<file path="config.mk">
export PLATFORM = ihp-sg13g2
export DESIGN_NAME = renkon_ctrl_window
export DESIGN_NICKNAME = d
export VERILOG_FILES = /design/src/rtl/renkon_pkg.sv /design/src/rtl/renkon_wrap_counter.sv /design/src/rtl/renkon_ctrl_window.sv
export SDC_FILE = /design/constraint.sdc
export NUM_CORES = 1
export LEC_CHECK = 0
export BUFFER_PORTS_ARGS = -buffer_cell sg13g2_buf_2
export CAP_MARGIN = 20
export CORE_MARGIN = 17
export CORE_UTILIZATION = 45
export DETAILED_ROUTE_END_ITERATION = 8
export GPL_ROUTABILITY_DRIVEN = 0
export PLACE_DENSITY_LB_ADDON = 0.25
export SYNTH_ARGS = -nofsm -noshare
export SYNTH_HDL_FRONTEND = slang
export SYNTH_SLANG_ARGS = --single-unit
</file>
<file path="constraint.sdc">
create_clock -name clk -period 1.81 [get_ports clk]
set_input_delay 0.362 -clock clk [delete_from_list [all_inputs] [get_ports clk]]
set_output_delay 0.362 -clock clk [all_outputs]
set_load 0.02 [all_outputs]
</file>
<file path="src/rtl/renkon_pkg.sv">
// Shared renkon definitions: window-controller FSM states and default geometry.
package renkon_pkg;

  typedef enum logic [1:0] {
    ST_IDLE    = 2'd0,
    ST_PRELOAD = 2'd1,
    ST_STREAM  = 2'd2,
    ST_DONE    = 2'd3
  } state_e;

  localparam int FSIZE_DEF  = 5;
  localparam int LWIDTH_DEF = 6;

endpackage

</file>
<file path="src/rtl/renkon_wrap_counter.sv">
// Up-counter that runs 0..limit and wraps, with a one-cycle wrap strobe and a
// synchronous clear; used for the column counter and the line-buffer ring.
module renkon_wrap_counter
  import renkon_pkg::*;
#(
  parameter int WIDTH = LWIDTH_DEF
) (
  input  logic             clk,
  input  logic             rst,
  input  logic             clr,
  input  logic             en,
  input  logic [WIDTH-1:0] limit,
  output logic [WIDTH-1:0] count,
  output logic             wrap
);

  logic [WIDTH-1:0] count_q;
  logic [WIDTH-1:0] count_d;

  assign wrap  = en && (count_q == limit);
  assign count = count_q;

  always_comb begin
    count_d = count_q;
    if (clr) begin
      count_d = '0;
    end else if (en) begin
      count_d = wrap ? '0 : count_q + WIDTH'(1);
    end
  end

  always_ff @(posedge clk or posedge rst) begin
    if (rst) begin
      count_q <= '0;
    end else begin
      count_q <= count_d;
    end
  end

endmodule

</file>
<file path="src/rtl/renkon_ctrl_window.sv">
// Sliding-window controller: streams a square image into FSIZE line buffers and
// flags each full FSIZE x FSIZE window. Define RENKON_CTRL_WINDOW_STRIDE2_EN for stride-2 windows.
//
// state   | meaning
// IDLE    | waiting for start; counters hold, no pixels accepted
// PRELOAD | filling the first FSIZE-1 lines, no window possible yet
// STREAM  | remaining lines; windows produced, ends once last window retires
// DONE    | one-cycle done pulse, then back to IDLE
module renkon_ctrl_window
  import renkon_pkg::*;
#(
  parameter int  FSIZE  = FSIZE_DEF,
  parameter int  LWIDTH = LWIDTH_DEF,
  localparam int SELW   = $clog2(FSIZE)
) (
  input  logic              clk,
  input  logic              rst,
  input  logic              start,
  input  logic [LWIDTH-1:0] img_size,
  input  logic              in_valid,
  output logic              in_ready,
  output logic              buf_we,
  output logic [SELW-1:0]   buf_sel,
  output logic [LWIDTH-1:0] buf_addr,
  output logic [SELW-1:0]   buf_top,
  output logic              win_valid,
  input  logic              win_ready,
  output logic [LWIDTH-1:0] out_row,
  output logic [LWIDTH-1:0] out_col,
  output logic              busy,
  output logic              done,
  output logic              err
);

  localparam logic [LWIDTH-1:0] FS_L     = LWIDTH'(FSIZE);
  localparam logic [LWIDTH-1:0] EDGE     = LWIDTH'(FSIZE - 1);
  localparam logic [LWIDTH-1:0] PRE_LAST = LWIDTH'(FSIZE - 2);
  localparam logic [SELW-1:0]   SEL_MAX  = SELW'(FSIZE - 1);

  state_e            state_q, state_d;
  logic [LWIDTH-1:0] img_size_q, img_size_d;
  logic [LWIDTH-1:0] row_q, row_d;
  logic [LWIDTH-1:0] out_row_q, out_row_d;
  logic [LWIDTH-1:0] out_col_q, out_col_d;
  logic              win_valid_q, win_valid_d;
  logic              busy_q, busy_d;
  logic              done_q, done_d;
  logic              err_q, err_d;
  logic              last_q, last_d;

  logic              accept;
  logic              frame_start;
  logic [LWIDTH-1:0] col;
  logic              col_wrap;
  logic [SELW-1:0]   sel;
  logic              sel_wrap_unused;
  logic [LWIDTH-1:0] dr;
  logic [LWIDTH-1:0] dc;
  logic              win_pos;
  logic              win_set;
  logic              last_pix;

  // Once the final pixel is in, further beats would corrupt the counters.
  assign in_ready    = busy_q && (state_q != ST_DONE) && !last_q && !(win_valid_q && !win_ready);
  assign accept      = in_valid && in_ready;
  assign frame_start = (state_q == ST_IDLE) && start && (img_size >= FS_L);

  renkon_wrap_counter #(.WIDTH(LWIDTH)) u_col_cnt (
    .clk   (clk),
    .rst   (rst),
    .clr   (frame_start),
    .en    (accept),
    .limit (img_size_q - LWIDTH'(1)),
    .count (col),
    .wrap  (col_wrap)
  );

  renkon_wrap_counter #(.WIDTH(SELW)) u_sel_ring (
    .clk   (clk),
    .rst   (rst),
    .clr   (frame_start),
    .en    (col_wrap),
    .limit (SEL_MAX),
    .count (sel),
    .wrap  (sel_wrap_unused)
  );

  assign buf_we   = accept;
  assign buf_sel  = sel;
  assign buf_addr = col;
  assign buf_top  = (row_q >= EDGE) ? ((sel == SEL_MAX) ? '0 : sel + SELW'(1)) : '0;

  assign dr       = row_q - EDGE;
  assign dc       = col - EDGE;
  assign win_pos  = accept && (row_q >= EDGE) && (col >= EDGE);
  assign last_pix = col_wrap && (row_q == img_size_q - LWIDTH'(1));

`ifdef RENKON_CTRL_WINDOW_STRIDE2_EN
  assign win_set = win_pos && !dr[0] && !dc[0];
`else
  assign win_set = win_pos;
`endif

  always_comb begin
    state_d     = state_q;
    img_size_d  = img_size_q;
    row_d       = row_q;
    out_row_d   = out_row_q;
    out_col_d   = out_col_q;
    win_valid_d = win_valid_q;
    err_d       = err_q;
    last_d      = last_q;

    // Retire and register in the same cycle, so back-to-back windows have no bubble.
    if (win_valid_q && win_ready) begin
      win_valid_d = 1'b0;
    end
    if (win_set) begin
      win_valid_d = 1'b1;
`ifdef RENKON_CTRL_WINDOW_STRIDE2_EN
      out_row_d   = {1'b0, dr[LWIDTH-1:1]};
      out_col_d   = {1'b0, dc[LWIDTH-1:1]};
`else
      out_row_d   = dr;
      out_col_d   = dc;
`endif
    end
    if (col_wrap) begin
      row_d = row_q + LWIDTH'(1);
    end
    if (last_pix) begin
      last_d = 1'b1;
    end

    case (state_q)
      ST_IDLE: begin
        if (start) begin
          if (img_size >= FS_L) begin
            img_size_d = img_size;
            row_d      = '0;
            last_d     = 1'b0;
            err_d      = 1'b0;
            state_d    = ST_PRELOAD;
          end else begin
            err_d = 1'b1;
          end
        end
      end
      ST_PRELOAD: begin
        if (col_wrap && (row_q == PRE_LAST)) begin
          state_d = ST_STREAM;
        end
      end
      ST_STREAM: begin
        if (last_q && (!win_valid_q || win_ready)) begin
          state_d = ST_DONE;
        end
      end
      ST_DONE: begin
        state_d = ST_IDLE;
      end
      default: begin
        state_d = ST_IDLE;
      end
    endcase

    busy_d = (state_d != ST_IDLE);
    done_d = (state_d == ST_DONE);
  end

  always_ff @(posedge clk or posedge rst) begin
    if (rst) begin
      state_q     <= ST_IDLE;
      img_size_q  <= '0;
      row_q       <= '0;
      out_row_q   <= '0;
      out_col_q   <= '0;
      win_valid_q <= 1'b0;
      busy_q      <= 1'b0;
      done_q      <= 1'b0;
      err_q       <= 1'b0;
      last_q      <= 1'b0;
    end else begin
      state_q     <= state_d;
      img_size_q  <= img_size_d;
      row_q       <= row_d;
      out_row_q   <= out_row_d;
      out_col_q   <= out_col_d;
      win_valid_q <= win_valid_d;
      busy_q      <= busy_d;
      done_q      <= done_d;
      err_q       <= err_d;
      last_q      <= last_d;
    end
  end

  assign win_valid = win_valid_q;
  assign out_row   = out_row_q;
  assign out_col   = out_col_q;
  assign busy      = busy_q;
  assign done      = done_q;
  assign err       = err_q;

endmodule

</file>
# Word-level counts from Yosys, hierarchy flattened
# Index checks and enable logic that the tools add are counted.
# word_totals
regBits,40
latchBits,0
mem_bits_rw,0
mem_bits_ro,0
in_bits,11
output_inout_bits,30
word_cells,81
memories,0
# op_classes
add_sub_neg,6
multipliers,0
div,0
n_lt_le_gt_ge,3
n_eq_ne,9
n_shift,0
n_mux,24
bitwise_logic,0
n_reduce_logical,27
# ops
operator,n
6-bit two-way mux,7
6-bit by 3-bit >= comparator with 1-bit output (second input constant),3
1-bit logical AND,15
3-bit two-way mux,5
6-bit by 1-bit adder with 6-bit output (second input constant),2
6-bit equality test,2
6-bit by 3-bit subtractor with 6-bit output (second input constant),2
2-bit two-way mux,4
2-bit one-hot mux with 4 select lines,1
2-bit nonzero test,4
1-bit two-way mux,7
2-bit equality test (second input constant),3
6-bit by 2-bit equality test with 1-bit output (second input constant),1
6-bit by 1-bit subtractor with 6-bit output (second input constant),1
1-bit logical NOT,4
3-bit by 1-bit adder with 3-bit output (second input constant),1
3-bit equality test (second input constant),1
3-bit AND reduction,1
2-bit by 1-bit equality test with 1-bit output (second input constant),1
2-bit logical NOT,1
2-bit != test (second input constant),1
2-bit AND reduction,1
1-bit logical OR,1

# Depth between registers and ports, before layout
# Gate-level depths: netlist of run 1.
# logic_depth
ltp_word,11
ltp_mapped,9
mapped_depth_nobuf,7

# Modules after synthesis
# Synthesis of run 1 repeated with hierarchy kept, for this count alone.
# hier_totals
hier_cells,236
hier_area_um2,4073.3
# modules_own_cells
module,instances,cells_each,area_per_inst_um2,seq_area_each_um2
renkon_ctrl_window,1,172,3068.1,1518.7
renkon_wrap_counter at u_col_cnt,1,40,647.7,293.9
renkon_wrap_counter at u_sel_ring,1,24,357.4,147.0

# Least setup slack after synthesis of run 1
# OpenSTA, ideal clock, no wires.
# synth_timing
kind,in2reg
start,input win_ready
end,"register u_col_cnt.count_q[5], in the netlist u_col_cnt.count[5]"
setup_time_ns,0.122
arrival_ns,1.274
t_required_ns,1.688
setup_slack_ns,0.415
path_stages,7
n_path_buf,0
path_cell_list,nand2b_1 nand4_1 inv_2 and4_1 nand2b_1 xor2_1 nor2_1
# synth_via
elab_chain_cells,9
word_cells_on_any_way,10
cone_classes,mux (3); reduce/logical (7)
# synth_rtl
item,line,text
from (decl),renkon_ctrl_window.sv:27,"input logic win_ready,"
1-bit logical NOT (*),renkon_ctrl_window.sv:64,assign in_ready = busy_q && (state_q != ST_DONE) && !last_q && !(win_valid_q && !win_ready);
1-bit logical AND (*),renkon_ctrl_window.sv:64,
1-bit logical NOT (*),renkon_ctrl_window.sv:64,
1-bit logical AND (*),renkon_ctrl_window.sv:64,
1-bit logical AND (*),renkon_ctrl_window.sv:65,assign accept = in_valid && in_ready;
named net buf_we,renkon_ctrl_window.sv:22,"output logic buf_we,"
1-bit logical AND,renkon_wrap_counter.sv:20,assign wrap = en && (count_q == limit);
6-bit two-way mux,renkon_wrap_counter.sv:28,count_d = wrap ? '0 : count_q + WIDTH'(1);
6-bit two-way mux,renkon_wrap_counter.sv:27,end else if (en) begin
6-bit two-way mux,renkon_wrap_counter.sv:25,if (clr) begin
to (signal assigned),renkon_wrap_counter.sv:36,count_q <= count_d;
to (decl),renkon_wrap_counter.sv:17,logic [WIDTH-1:0] count_q;
# Mark *: on every way through the listed nets, which the timed path passes. The rest lies on a longest branch. The select of a mux whose other input is x is not followed.
# A chain may end at the register's enable or synchronous reset.

# Worst setup path in the final report of run 1
# layout_timing
start,register img_size_q[1]
end,"register u_sel_ring.count_q[2], in the netlist u_sel_ring.count[2]"
# layout_via
elab_chain_cells,7
word_cells_on_any_way,8
cone_classes,add/sub (1); eq/ne (1); mux (3); reduce/logical (3)
# layout_rtl
item,line,text
from (decl),renkon_ctrl_window.sv:41,"logic [LWIDTH-1:0] img_size_q, img_size_d;"
from (signal assigned),renkon_ctrl_window.sv:185,img_size_q <= img_size_d;
6-bit by 1-bit subtractor with 6-bit output (*),renkon_ctrl_window.sv:73,".limit (img_size_q - LWIDTH'(1)),"
6-bit equality test (*),renkon_wrap_counter.sv:20,
1-bit logical AND (*),renkon_wrap_counter.sv:20,
1-bit logical AND,renkon_wrap_counter.sv:20,
3-bit two-way mux,renkon_wrap_counter.sv:28,
3-bit two-way mux,renkon_wrap_counter.sv:27,
3-bit two-way mux,renkon_wrap_counter.sv:25,
to (signal assigned),renkon_wrap_counter.sv:36,
to (decl),renkon_wrap_counter.sv:17,
# Every way passes the cells marked *; elsewhere a longest branch is shown, timed or not. The select of a mux whose other input is x is not followed.

==> reports/qor.yml, run 1 <==
status:
  status: "completed"
grt:
  grt_pass1_vias: 1852
  grt_util_all_layers_pct: 6.14
  antenna_found_initial: 0
  grtUsagemetal4_pct: 0
  grt_pass1_wl_um: 11000
  grtUsagemetal3_pct: 10.3
  grt_busiest_layer: "Metal2"
  grt.metal2_usage_pct: 14.8
  grt_max_degree: 9
  grt-ovfl-total: 0
worst_setup_path:
  crit_buf_inv: 2
  cp-start-kind: "flop"
  worstPathMaxFanout: 8
  cp_top_family: "simple AND/OR/NAND/NOR gates"
  worstPathCellList: "or4_1 -> nor4_2 -> a221oi_1 -> a221oi_1 -> buf_1 -> buf_1 -> mux2_1 -> a21oi_1"
  cp_slowest_cell: "or4_1"
  endpoint_kind: "flop"
  worstPathRequired_ns: 1.92
  cpPeakStageDelay_ns: 0.31
  crit_arrival_ns: 1.72
  path_class: "reg2reg"
yosys:
  synth_area_um2: 3980
  synth_nets: 251
  ys_types: 32
  synth_ff_type: "dfrbpq_1"
  yosys_warnings: 1
  ys_ff_latch: 40
  syn_inst: 240
  synth-seq-area-share_pct: 49.2
  synth_area_per_cell_um2: 16.6
cts:
  ctsHoldBuffers: 0
  cts_resized: 0
  cts_buffers: 9
  tritoncts: "built"
  ctsLongestPathBuffers: 2
  clk_latency_ns: 0.23
  clock-sinks: 40
  cts_setup_buffers: 0
  cts_max_level: 3
  clk_pin_slew_ns: 0.04
  clock-root-buffer: "buf_4"
routing:
  vias: 1753
  drt_iter0_markers: 93
  avgRoutedWirePerCell_um: 22.7
  routed_wl_um: 6830
  ant_nets: 0
  drt_pass1_iterations: 4
  drc: 0
  vias_per_cell: 5.82
timing:
  finalSetupTns_ns: 0
  maxSlewViolCount: 0
  setup_viol: 0
  finalCritPeriodShare_pct: 89.2
  timing.fmax_ghz: 0.619
  worst_pin_slew_ns: 0.332
  post-route-min-period_ns: 1.61
  max_slew_margin_pct: 86.8
  drv_fanout: 0
  rsz0062_at_grt: "false"
  finalHoldViolCount: 0
  skew_ns: 0.00643
hold_path:
  hold_path.class: "reg2reg"
power_and_ir_drop:
  p_int_mw: 2.20
  ir_drop_uv: 3880
  p_seq_share_pct: 57.1
  p_sw_mw: 0.850
  power_frac_clock_pct: 12.5
  p_total_mw: 3.05
  powerDensity_nw_per_um2: 672
  pwr-share-comb_pct: 30.3
  power_leakage_nw: 266
  p_sw_share_pct: 27.9
layout:
  layout-drive-gt1-share_pct: 18.3
  diodes: 0
  area_growth_pct: 13.9
  post-route-util_pct: 53.4
  finalNetCount: 314
job:
  drv_cap: 0
floorplanning:
  boundaryPins: 41
  rows: 24
  die_h_um: 128
  taps: 0
  core_area_um2: 8490
  die_area_um2: 16400
  initial_core_util_pct: 46.9
  dieWidth_um: 128
placed_design:
  io_buffers: 40
  dp_hpwl_um: 5230
-- routing by layer --
layer   share of wire [%]  up-vias  wire (µm)
Metal1                  -      963          -
Metal2                 52      774       3550
Metal3                 47       16       3200
Metal4                1.1        0         75
Metal5                  0        -          0
-- layout by cell type, fill, tap and decap left out, types with 2 or more instances in the layout --
cell type / instances
nand2b_1: 11
a21oi_1: 12
nor2b_1: 10
dfrbpq_1: 40
or4_1: 2
buf_4: 9
xnor2_1: 11
nand3_1: 10
buf_1: 21
a21o_1: 4
and2_1: 10
or2_1: 3
buf_2: 43
inv_1: 14
and3_1: 2
a221oi_1: 2
nand2_1: 13
nor3_1: 3
nand4_1: 6
mux2_1: 16
nand3b_1: 2
o21ai_1: 17
xor2_1: 4
nor2_1: 29
-- power groups by stage --
stage          Combinational [mW]  Sequential (mW)  Clock, mW
2_1_floorplan               0.597             1.81          0
3_3_place_gp                0.927             1.75          0
3_5_place_dp                0.934             1.76          0
4_1_cts                     0.939             1.75      0.393
5_1_grt                      1.03             1.78      0.429
6_report                    0.924             1.74      0.381
-- through the flow --
stage / hold slack, ns / cells / cell area, µm² / worst slack [ns]
finish: 0.299 / 301 / 4530 / 0.195
global route: 0.296 / 301 / 4530 / 0.0799
CTS: 0.300 / 301 / 4530 / 0.197
detailed placement: 0.291 / 292 / 4400 / 0.228
global placement: 0.289 / 292 / 4400 / 0.242
floorplan: 0.284 / 240 / 3980 / 0.415
-- Yosys cell counts, drive strengths merged (2+ instances only) --
cell / number / area [µm²]
dfrbpq: 40 / 1960
nor2: 29 / 210
o21ai: 17 / 154
mux2: 16 / 290
inv: 15 / 83.5
nand2: 13 / 94.3
a21oi: 12 / 109
buf: 12 / 122
nand2b: 11 / 99.8
xnor2: 11 / 160
and2: 10 / 90.7
nand3: 10 / 90.7
nor2b: 10 / 90.7
nand4: 6 / 65.3
a21o: 4 / 50.8
nor3: 4 / 43.5
xor2: 4 / 58.1
or2: 3 / 27.2
a221oi: 2 / 29.0
and3: 2 / 25.4
nand3b: 2 / 25.4
nor4: 2 / 32.7
or4: 2 / 29.0
-- layout make-up --
type	instances	area [µm²]
fillers	498	3960
flip-flops and latches	40	1960
multi-input cells	173	1810
repair buffers	64	543
clock buffers	9	131
inverters	15	83.5
-- sequential cells by signal, indices dropped and copies added, names as in the netlist, 2 cells and up --
register and count:
u_col_cnt.count 6, out_col 6, out_row 6, state_q 2, row_q 6, img_size_q 6
u_sel_ring.count 3
-- worst paths after layout --
path,startpoint,endpoint,slack [ns],depth (start not counted)
max in group asynchronous,rst,out_col[5]$_DFFE_PP0P_,0.88,4
max,img_size_q[1]$_DFFE_PP0P_,u_sel_ring.count[2]$_DFFE_PP0P_,0.20,8
min reg2reg,out_col[5]$_DFFE_PP0P_,out_col[5]$_DFFE_PP0P_,0.30,2
min,out_col[5]$_DFFE_PP0P_,out_col[5]$_DFFE_PP0P_,0.30,2
min in group asynchronous,rst,u_col_cnt.count[2]$_DFFE_PP0P_,0.49,2
max reg2reg,img_size_q[1]$_DFFE_PP0P_,u_sel_ring.count[2]$_DFFE_PP0P_,0.20,8
-- logic make-up (layout without fill, tap and decap cells) --
logic type / count (synthesis) / count (layout) / share of synthesized area (%)
flops: 40 / 40 / 49.2
mux: 16 / 16 / 7.30
simple gates: 106 / 106 / 23.9
buf+inv: 27 / 88 / 5.15
xor+xnor: 15 / 15 / 5.47
compound gates: 36 / 36 / 8.89
-- worst register-to-register path: stages, from the launching register on --
cell and delay [ns]:
dfrbpq_1 0.22, or4_1 0.31, nor4_2 0.15, a221oi_1 0.07, a221oi_1 0.21, buf_1 0.20, buf_1 0.11, mux2_1 0.16
a21oi_1 0.07
(Power assumes the default switching activity.)
==> run 2, diff against run 1 <==
- CAP_MARGIN: 20 -> 40
- SETUP_SLACK_MARGIN: not set -> 0.5
==> run 2 against run 1 <==
  * Register-to-register slack gained 0.19 ns
  * Global-route usage grew 0.40 points
  * Highest routed layer unchanged
  * Worst hold slack lost 0.0014 ns
  * Fmax grew 13%
  * Sequential power is essentially flat
  * Critical path depth shrank 1
  * First-iteration DRC count shrank 1.1%
  * Non-clock buffer count grew 24
  * Critical endpoint is now row_q[5]$_DFF_PP0_
  * Sequential share of layout area shrank 3.3 points
  * Via count grew 5.5%
  * Largest cell class unchanged
  * Core utilization grew 4.9 points
==> reports/qor.yml, run 2 (synthesized netlist as in run 1, its figures left out) <==
worst_setup_path:
  cp-start-kind: "flop"
  worstPathRequired_ns: 1.92  # about the same
  worstSetupStartpoint: "img_size_q[0]$_DFFE_PP0P_"
  path_class: "reg2reg"
  endpoint_kind: "flop"
  crit_arrival_ns: 1.54  # -0.18 ns
  r2r_start: "img_size_q[0]$_DFFE_PP0P_"
  worstPathMaxFanout: 6  # -2
timing:
  maxSlewViolCount: 0  # unchanged
  finalHoldViolCount: 0  # unchanged
  finalSetupTns_ns: 0  # unchanged
  setup_slack_ns: 0.383  # +0.188 ns
  worst_pin_slew_ns: 0.246  # -0.0863 ns
  setup_viol: 0  # unchanged
  finalCritPeriodShare_pct: 78.8  # -10 points
  rsz0062_at_grt: "true"
  timing.fmax_ghz: 0.701  # +13%
  max_slew_margin_pct: 90.2  # +3.4 points
  skew_ns: 0.00539  # -0.00104 ns
  post-route-min-period_ns: 1.43  # -0.188 ns
  drv_fanout: 0  # unchanged
floorplanning:
  boundaryPins: 41  # unchanged
  taps: 0  # unchanged
  initial_core_util_pct: 46.9  # unchanged
  die_area_um2: 16400  # unchanged
  die_h_um: 128  # unchanged
  rows: 24  # unchanged
  core_area_um2: 8490  # unchanged
  dieWidth_um: 128  # unchanged
routing:
  ant_nets: 0  # unchanged
  avgRoutedWirePerCell_um: 22.1  # -2.5%
  vias_per_cell: 5.57  # -4.3%
  wl_metal4_um: 81  # +8.0%
  routed_wl_um: 7350  # +7.6%
  top_layer: "Metal4"
  metal3_length_um: 3350  # +4.8%
  drt_pass1_iterations: 4  # unchanged
  drt_iter0_markers: 92  # -1.1%
  drc: 0  # unchanged
  vias: 1850  # +5.5%
  metal2Wirelength_um: 3910  # +10%
layout:
  diodes: 0  # unchanged
  finalNetCount: 338  # +7.6%
  area_growth_pct: 24.3
  fillCellCount: 479  # -3.8%
  layout_commonest_cell: "buf_2"
  layout-drive-gt1-share_pct: 28.3  # +10 points
  final_cells: 332  # +10%
  post-route-util_pct: 58.2  # +4.9 points
  final_cell_mix: "buf_2 (47), buf_1 (41), dfrbpq_1 (30)"
cts:
  tritoncts: "built"
  clock-root-buffer: "buf_4"
  clk_latency_ns: 0.23  # about the same
  clk_pin_slew_ns: 0.05  # about the same
  cts_max_level: 3  # unchanged
  cts_buffers: 9  # unchanged
  ctsLongestPathBuffers: 2  # unchanged
  clock-sinks: 40  # unchanged
power_and_ir_drop:
  power_leakage_nw: 247  # -7.2%
  powerDensity_nw_per_um2: 662  # -1.5%
  ir_drop_uv: 5140  # +32%
grt:
  grt_pass1_wl_um: 11700  # +6.1%
  grt_pass1_vias: 1935  # +4.5%
  grt-ovfl-total: 0  # unchanged
  grt_max_degree: 9  # unchanged
  antenna_found_initial: 0  # unchanged
  grt_util_all_layers_pct: 6.53  # +0.40 points
placed_design:
  io_buffers: 40  # unchanged
  dp_hpwl_um: 5280  # +1.0%
  dp_cells: 291  # -0.34%
  pre_cts_ws_ns: 0.225  # -0.00367 ns
hold_path:
  min_from: "img_size[4]"
  hold_path.class: "in2reg"
status:
  status: "completed"
job:
  drv_cap: 0  # unchanged
[run 2: cell type report]
class	count	area, µm²	share of cell area (%)
flip-flops and latches	40	1980	40.0
multi-input cells	173	1870	37.9
repair buffers	88	820	16.6
clock buffers	16	181	3.67
inverters	15	90.7	1.83
[run 2: routing by layer]
layer,vias up,track usage (%)
Metal5,-,0
Metal4,0,0
Metal3,14,10.6
Metal2,815,16.2
Metal1,1021,-
[run 2: repair_timing]
| item | 4_1_cts | 5_1_grt |
|---|---|---|
| endpoints found under the setup margin | 26 | 30 |
| pin swaps | 13 | 17 |
| hold buffers | 0 | 0 |
| setup buffers | 13 | 12 |
| gates resized for setup | 26 | 14 |
[run 2: worst paths after layout]
check,depth (start not counted),slack (ns),endpoint
max,7,0.38,row_q[5]$_DFF_PP0_
min,3,0.30,img_size_q[4]$_DFFE_PP0P_
max reg2reg,7,0.38,row_q[5]$_DFF_PP0_
min reg2reg,2,0.30,out_row[5]$_DFFE_PP0P_
max in group asynchronous,4,0.96,u_col_cnt.count[1]$_DFFE_PP0P_
min in group asynchronous,2,0.38,out_row[0]$_DFFE_PP0P_
[run 2: where the power goes]
group          internal, mW  switching [mW]
registers              1.58           0.170
clock network         0.226           0.208
logic                 0.561           0.535
total                  2.36           0.912
[run 2: stage by stage]
stage | total power [mW] | instance area [µm²] | hold WS [ns]
2_1_floorplan | 2.42 | 4010 | 0.284
3_3_place_gp | 2.69 | 4400 | 0.290
3_5_place_dp | 2.70 | 4400 | 0.292
4_1_cts | 3.24 | 4800 | 0.289
5_1_grt | 3.47 | 4940 | 0.284
6_report | 3.28 | 4940 | 0.298
[run 2: critical path, stage by stage, from the launching register on]
cell and delay (ns):
dfrbpq_2 0.20, or3_1 0.16, mux2_1 0.15, nand4_1 0.14, a221oi_1 0.21, buf_4 0.17
nand4_1 0.12, mux2_1 0.16
==> run 3, diff against run 2 <==
- clock period: 1.81 -> 1.17 ns (I/O delays scaled with it)
==> run 3 against run 2 <==
  * The flow now finishes with violations (negative setup slack)
  * Largest cell class is now buffers
  * Largest power group is now combinational logic
  * Clock skew barely moved
  * Via count rose by 19%
  * Global-route usage rose by 1.2 points
==> reports/qor.yml, run 3 (synthesized netlist as in run 1, its figures left out) <==
timing:
  timing.fmax_ghz: 0.712  # +1.6%
  rsz0062_at_grt: "true"
  maxSlewViolCount: 0  # unchanged
  setup_viol: 32  # +32
  holdWs_ns: 0.177  # -0.121 ns
  skew_ns: 0.00555  # +0.000159 ns
  setup_slack_ns: -0.235  # -0.618 ns
  finalCritPeriodShare_pct: 120  # +41 points
  max_slew_margin_pct: 91.1  # +0.94 points
  finalHoldViolCount: 0  # unchanged
  drv_fanout: 0  # unchanged
  worst_pin_slew_ns: 0.222  # -0.0235 ns
  post-route-min-period_ns: 1.40  # -0.0224 ns
power_and_ir_drop:
  power_leakage_nw: 196  # -21%
  p_sw_share_pct: 27.5  # -0.34 points
  p_seq_share_pct: 42.2  # -11 points
  powerDensity_nw_per_um2: 984  # +49%
  p_sw_mw: 1.79  # +96%
  power_frac_clock_pct: 10.6  # -2.6 points
  p_total_mw: 6.51  # +99%
  ir_drop_uv: 12500  # +140%
  pwr-share-comb_pct: 47.3  # +14 points
  p_int_mw: 4.72  # +100%
cts:
  clk_latency_ns: 0.22  # about the same
  tritoncts: "built"
  cts_buffers: 9  # unchanged
  clock-sinks: 40  # unchanged
  cts_max_level: 3  # unchanged
  clock-root-buffer: "buf_4"
  ctsLongestPathBuffers: 2  # unchanged
  clk_pin_slew_ns: 0.05  # about the same
grt:
  grt_pass1_wl_um: 14000  # +20%
  grt_max_degree: 9  # unchanged
  grt-ovfl-total: 0  # unchanged
  grt_pass1_vias: 2163  # +12%
  antenna_found_initial: 0  # unchanged
  grt_util_all_layers_pct: 7.72  # +1.2 points
worst_setup_path:
  path_class: "reg2reg"
  worstPathRequired_ns: 1.28  # -0.64 ns
  crit_arrival_ns: 1.52  # -0.02 ns
  cp-start-kind: "flop"
  worstPathMaxFanout: 7  # +1
  endpoint_kind: "flop"
routing:
  drc: 0  # unchanged
  drt_pass1_iterations: 4  # unchanged
  vias_per_cell: 5.40  # -3.0%
  top_layer: "Metal4"
  metal2Wirelength_um: 5490  # +40%
  routed_wl_um: 9410  # +28%
  metal3_length_um: 3560  # +6.3%
  ant_nets: 0  # unchanged
  avgRoutedWirePerCell_um: 23.2  # +4.8%
  vias: 2194  # +19%
  drt_iter0_markers: 147  # +60%
  wl_metal4_um: 354  # +340%
placed_design:
  io_buffers: 40  # unchanged
  dp_hpwl_um: 5880  # +11%
  dp_cells: 324  # +11%
  pre_cts_ws_ns: -0.201  # -0.426 ns
hold_path:
  hold_path.class: "in2reg"
job:
  drv_cap: 0  # unchanged
layout:
  fillCellCount: 322  # -33%
  final_cells: 406  # +22%
  post-route-util_pct: 77.9  # +20 points
  final_cell_mix: "buf_1 (85), buf_8 (42), dfrbpq_2 (31)"
  finalNetCount: 412  # +22%
  layout-drive-gt1-share_pct: 40.9  # +13 points
  area_growth_pct: 66.3
  layout_commonest_cell: "buf_1"
  diodes: 0  # unchanged
floorplanning:
  taps: 0  # unchanged
  dieWidth_um: 128  # unchanged
  die_h_um: 128  # unchanged
  boundaryPins: 41  # unchanged
  rows: 24  # unchanged
  initial_core_util_pct: 46.9  # unchanged
  core_area_um2: 8490  # unchanged
  die_area_um2: 16400  # unchanged
status:
  violations: "negative setup slack"
  status: "finished with violations"
run 3: cell types whose count changed in the layout (fill, tap and decap cells not counted), sizes merged:
cell  before  now
buf      104  178
run 3: area by class of cell:
class / instances / area [µm²] / area share (%)
Sequential cell: 40 / 2020 / 30.5
Clock buffer: 16 / 181 / 2.74
Multi-Input combinational cell: 173 / 1950 / 29.5
Inverter: 15 / 116 / 1.75
Timing Repair Buffer: 162 / 2350 / 35.6
run 3: final timing paths:
path / startpoint / to / slack, ns / cells past startpoint
max in group asynchronous: rst / u_col_cnt.count[1]$_DFFE_PP0P_ / 0.61 / 4
setup / recovery: img_size_q[2]$_DFFE_PP0P_ / u_sel_ring.count[1]$_DFFE_PP0P_ / -0.23 / 8
setup reg to reg: img_size_q[2]$_DFFE_PP0P_ / u_sel_ring.count[1]$_DFFE_PP0P_ / -0.23 / 8
hold / removal: img_size[4] / img_size_q[4]$_DFFE_PP0P_ / 0.18 / 3
min in group asynchronous: rst / out_row[5]$_DFFE_PP0P_ / 0.24 / 2
hold reg to reg: row_q[4]$_DFF_PP0_ / out_row[4]$_DFFE_PP0P_ / 0.33 / 2
run 3: metal layers:
metal / vias up / global-route usage [%]
Metal1: 1163 / -
Metal2: 970 / 21.3
Metal3: 61 / 10.9
Metal4: 0 / 0
Metal5: - / 0
run 3: metrics by stage:
| stage | instance area [µm²] | setup TNS (ns) |
|---|---|---|
| final | 6620 | -4.11 |
| after floorplan | 4120 | -1.62 |
| after global routing | 6620 | -6.49 |
| after detailed placement | 4780 | -3.71 |
| after global placement | 4780 | -3.05 |
| after CTS | 6300 | -2.87 |
run 3: timing repair:
item / 4_1_cts / 5_1_grt
resized for setup: 116 / 30
setup buffers: 44 / 22
hold buffers: 0 / 0
pin swaps: 17 / 24
setup endpoints to repair: 70 / 70
run 3: critical path: stages, from the launching register on:
cell and delay, ns:
dfrbpq_2 0.20, or3_1 0.17, mux2_1 0.15, nand4_1 0.12
a221oi_1 0.23, buf_4 0.17, buf_1 0.09, a21o_1 0.11
a21oi_1 0.05
run 3: power groups by stage:
stage	clock, mW	sequential [mW]	combinational, mW
floorplan	0	2.82	1.00
global placement	0	2.66	1.74
detailed placement	0	2.67	1.77
CTS	0.695	2.73	2.82
global route	0.757	2.78	3.29
finish	0.688	2.75	3.08
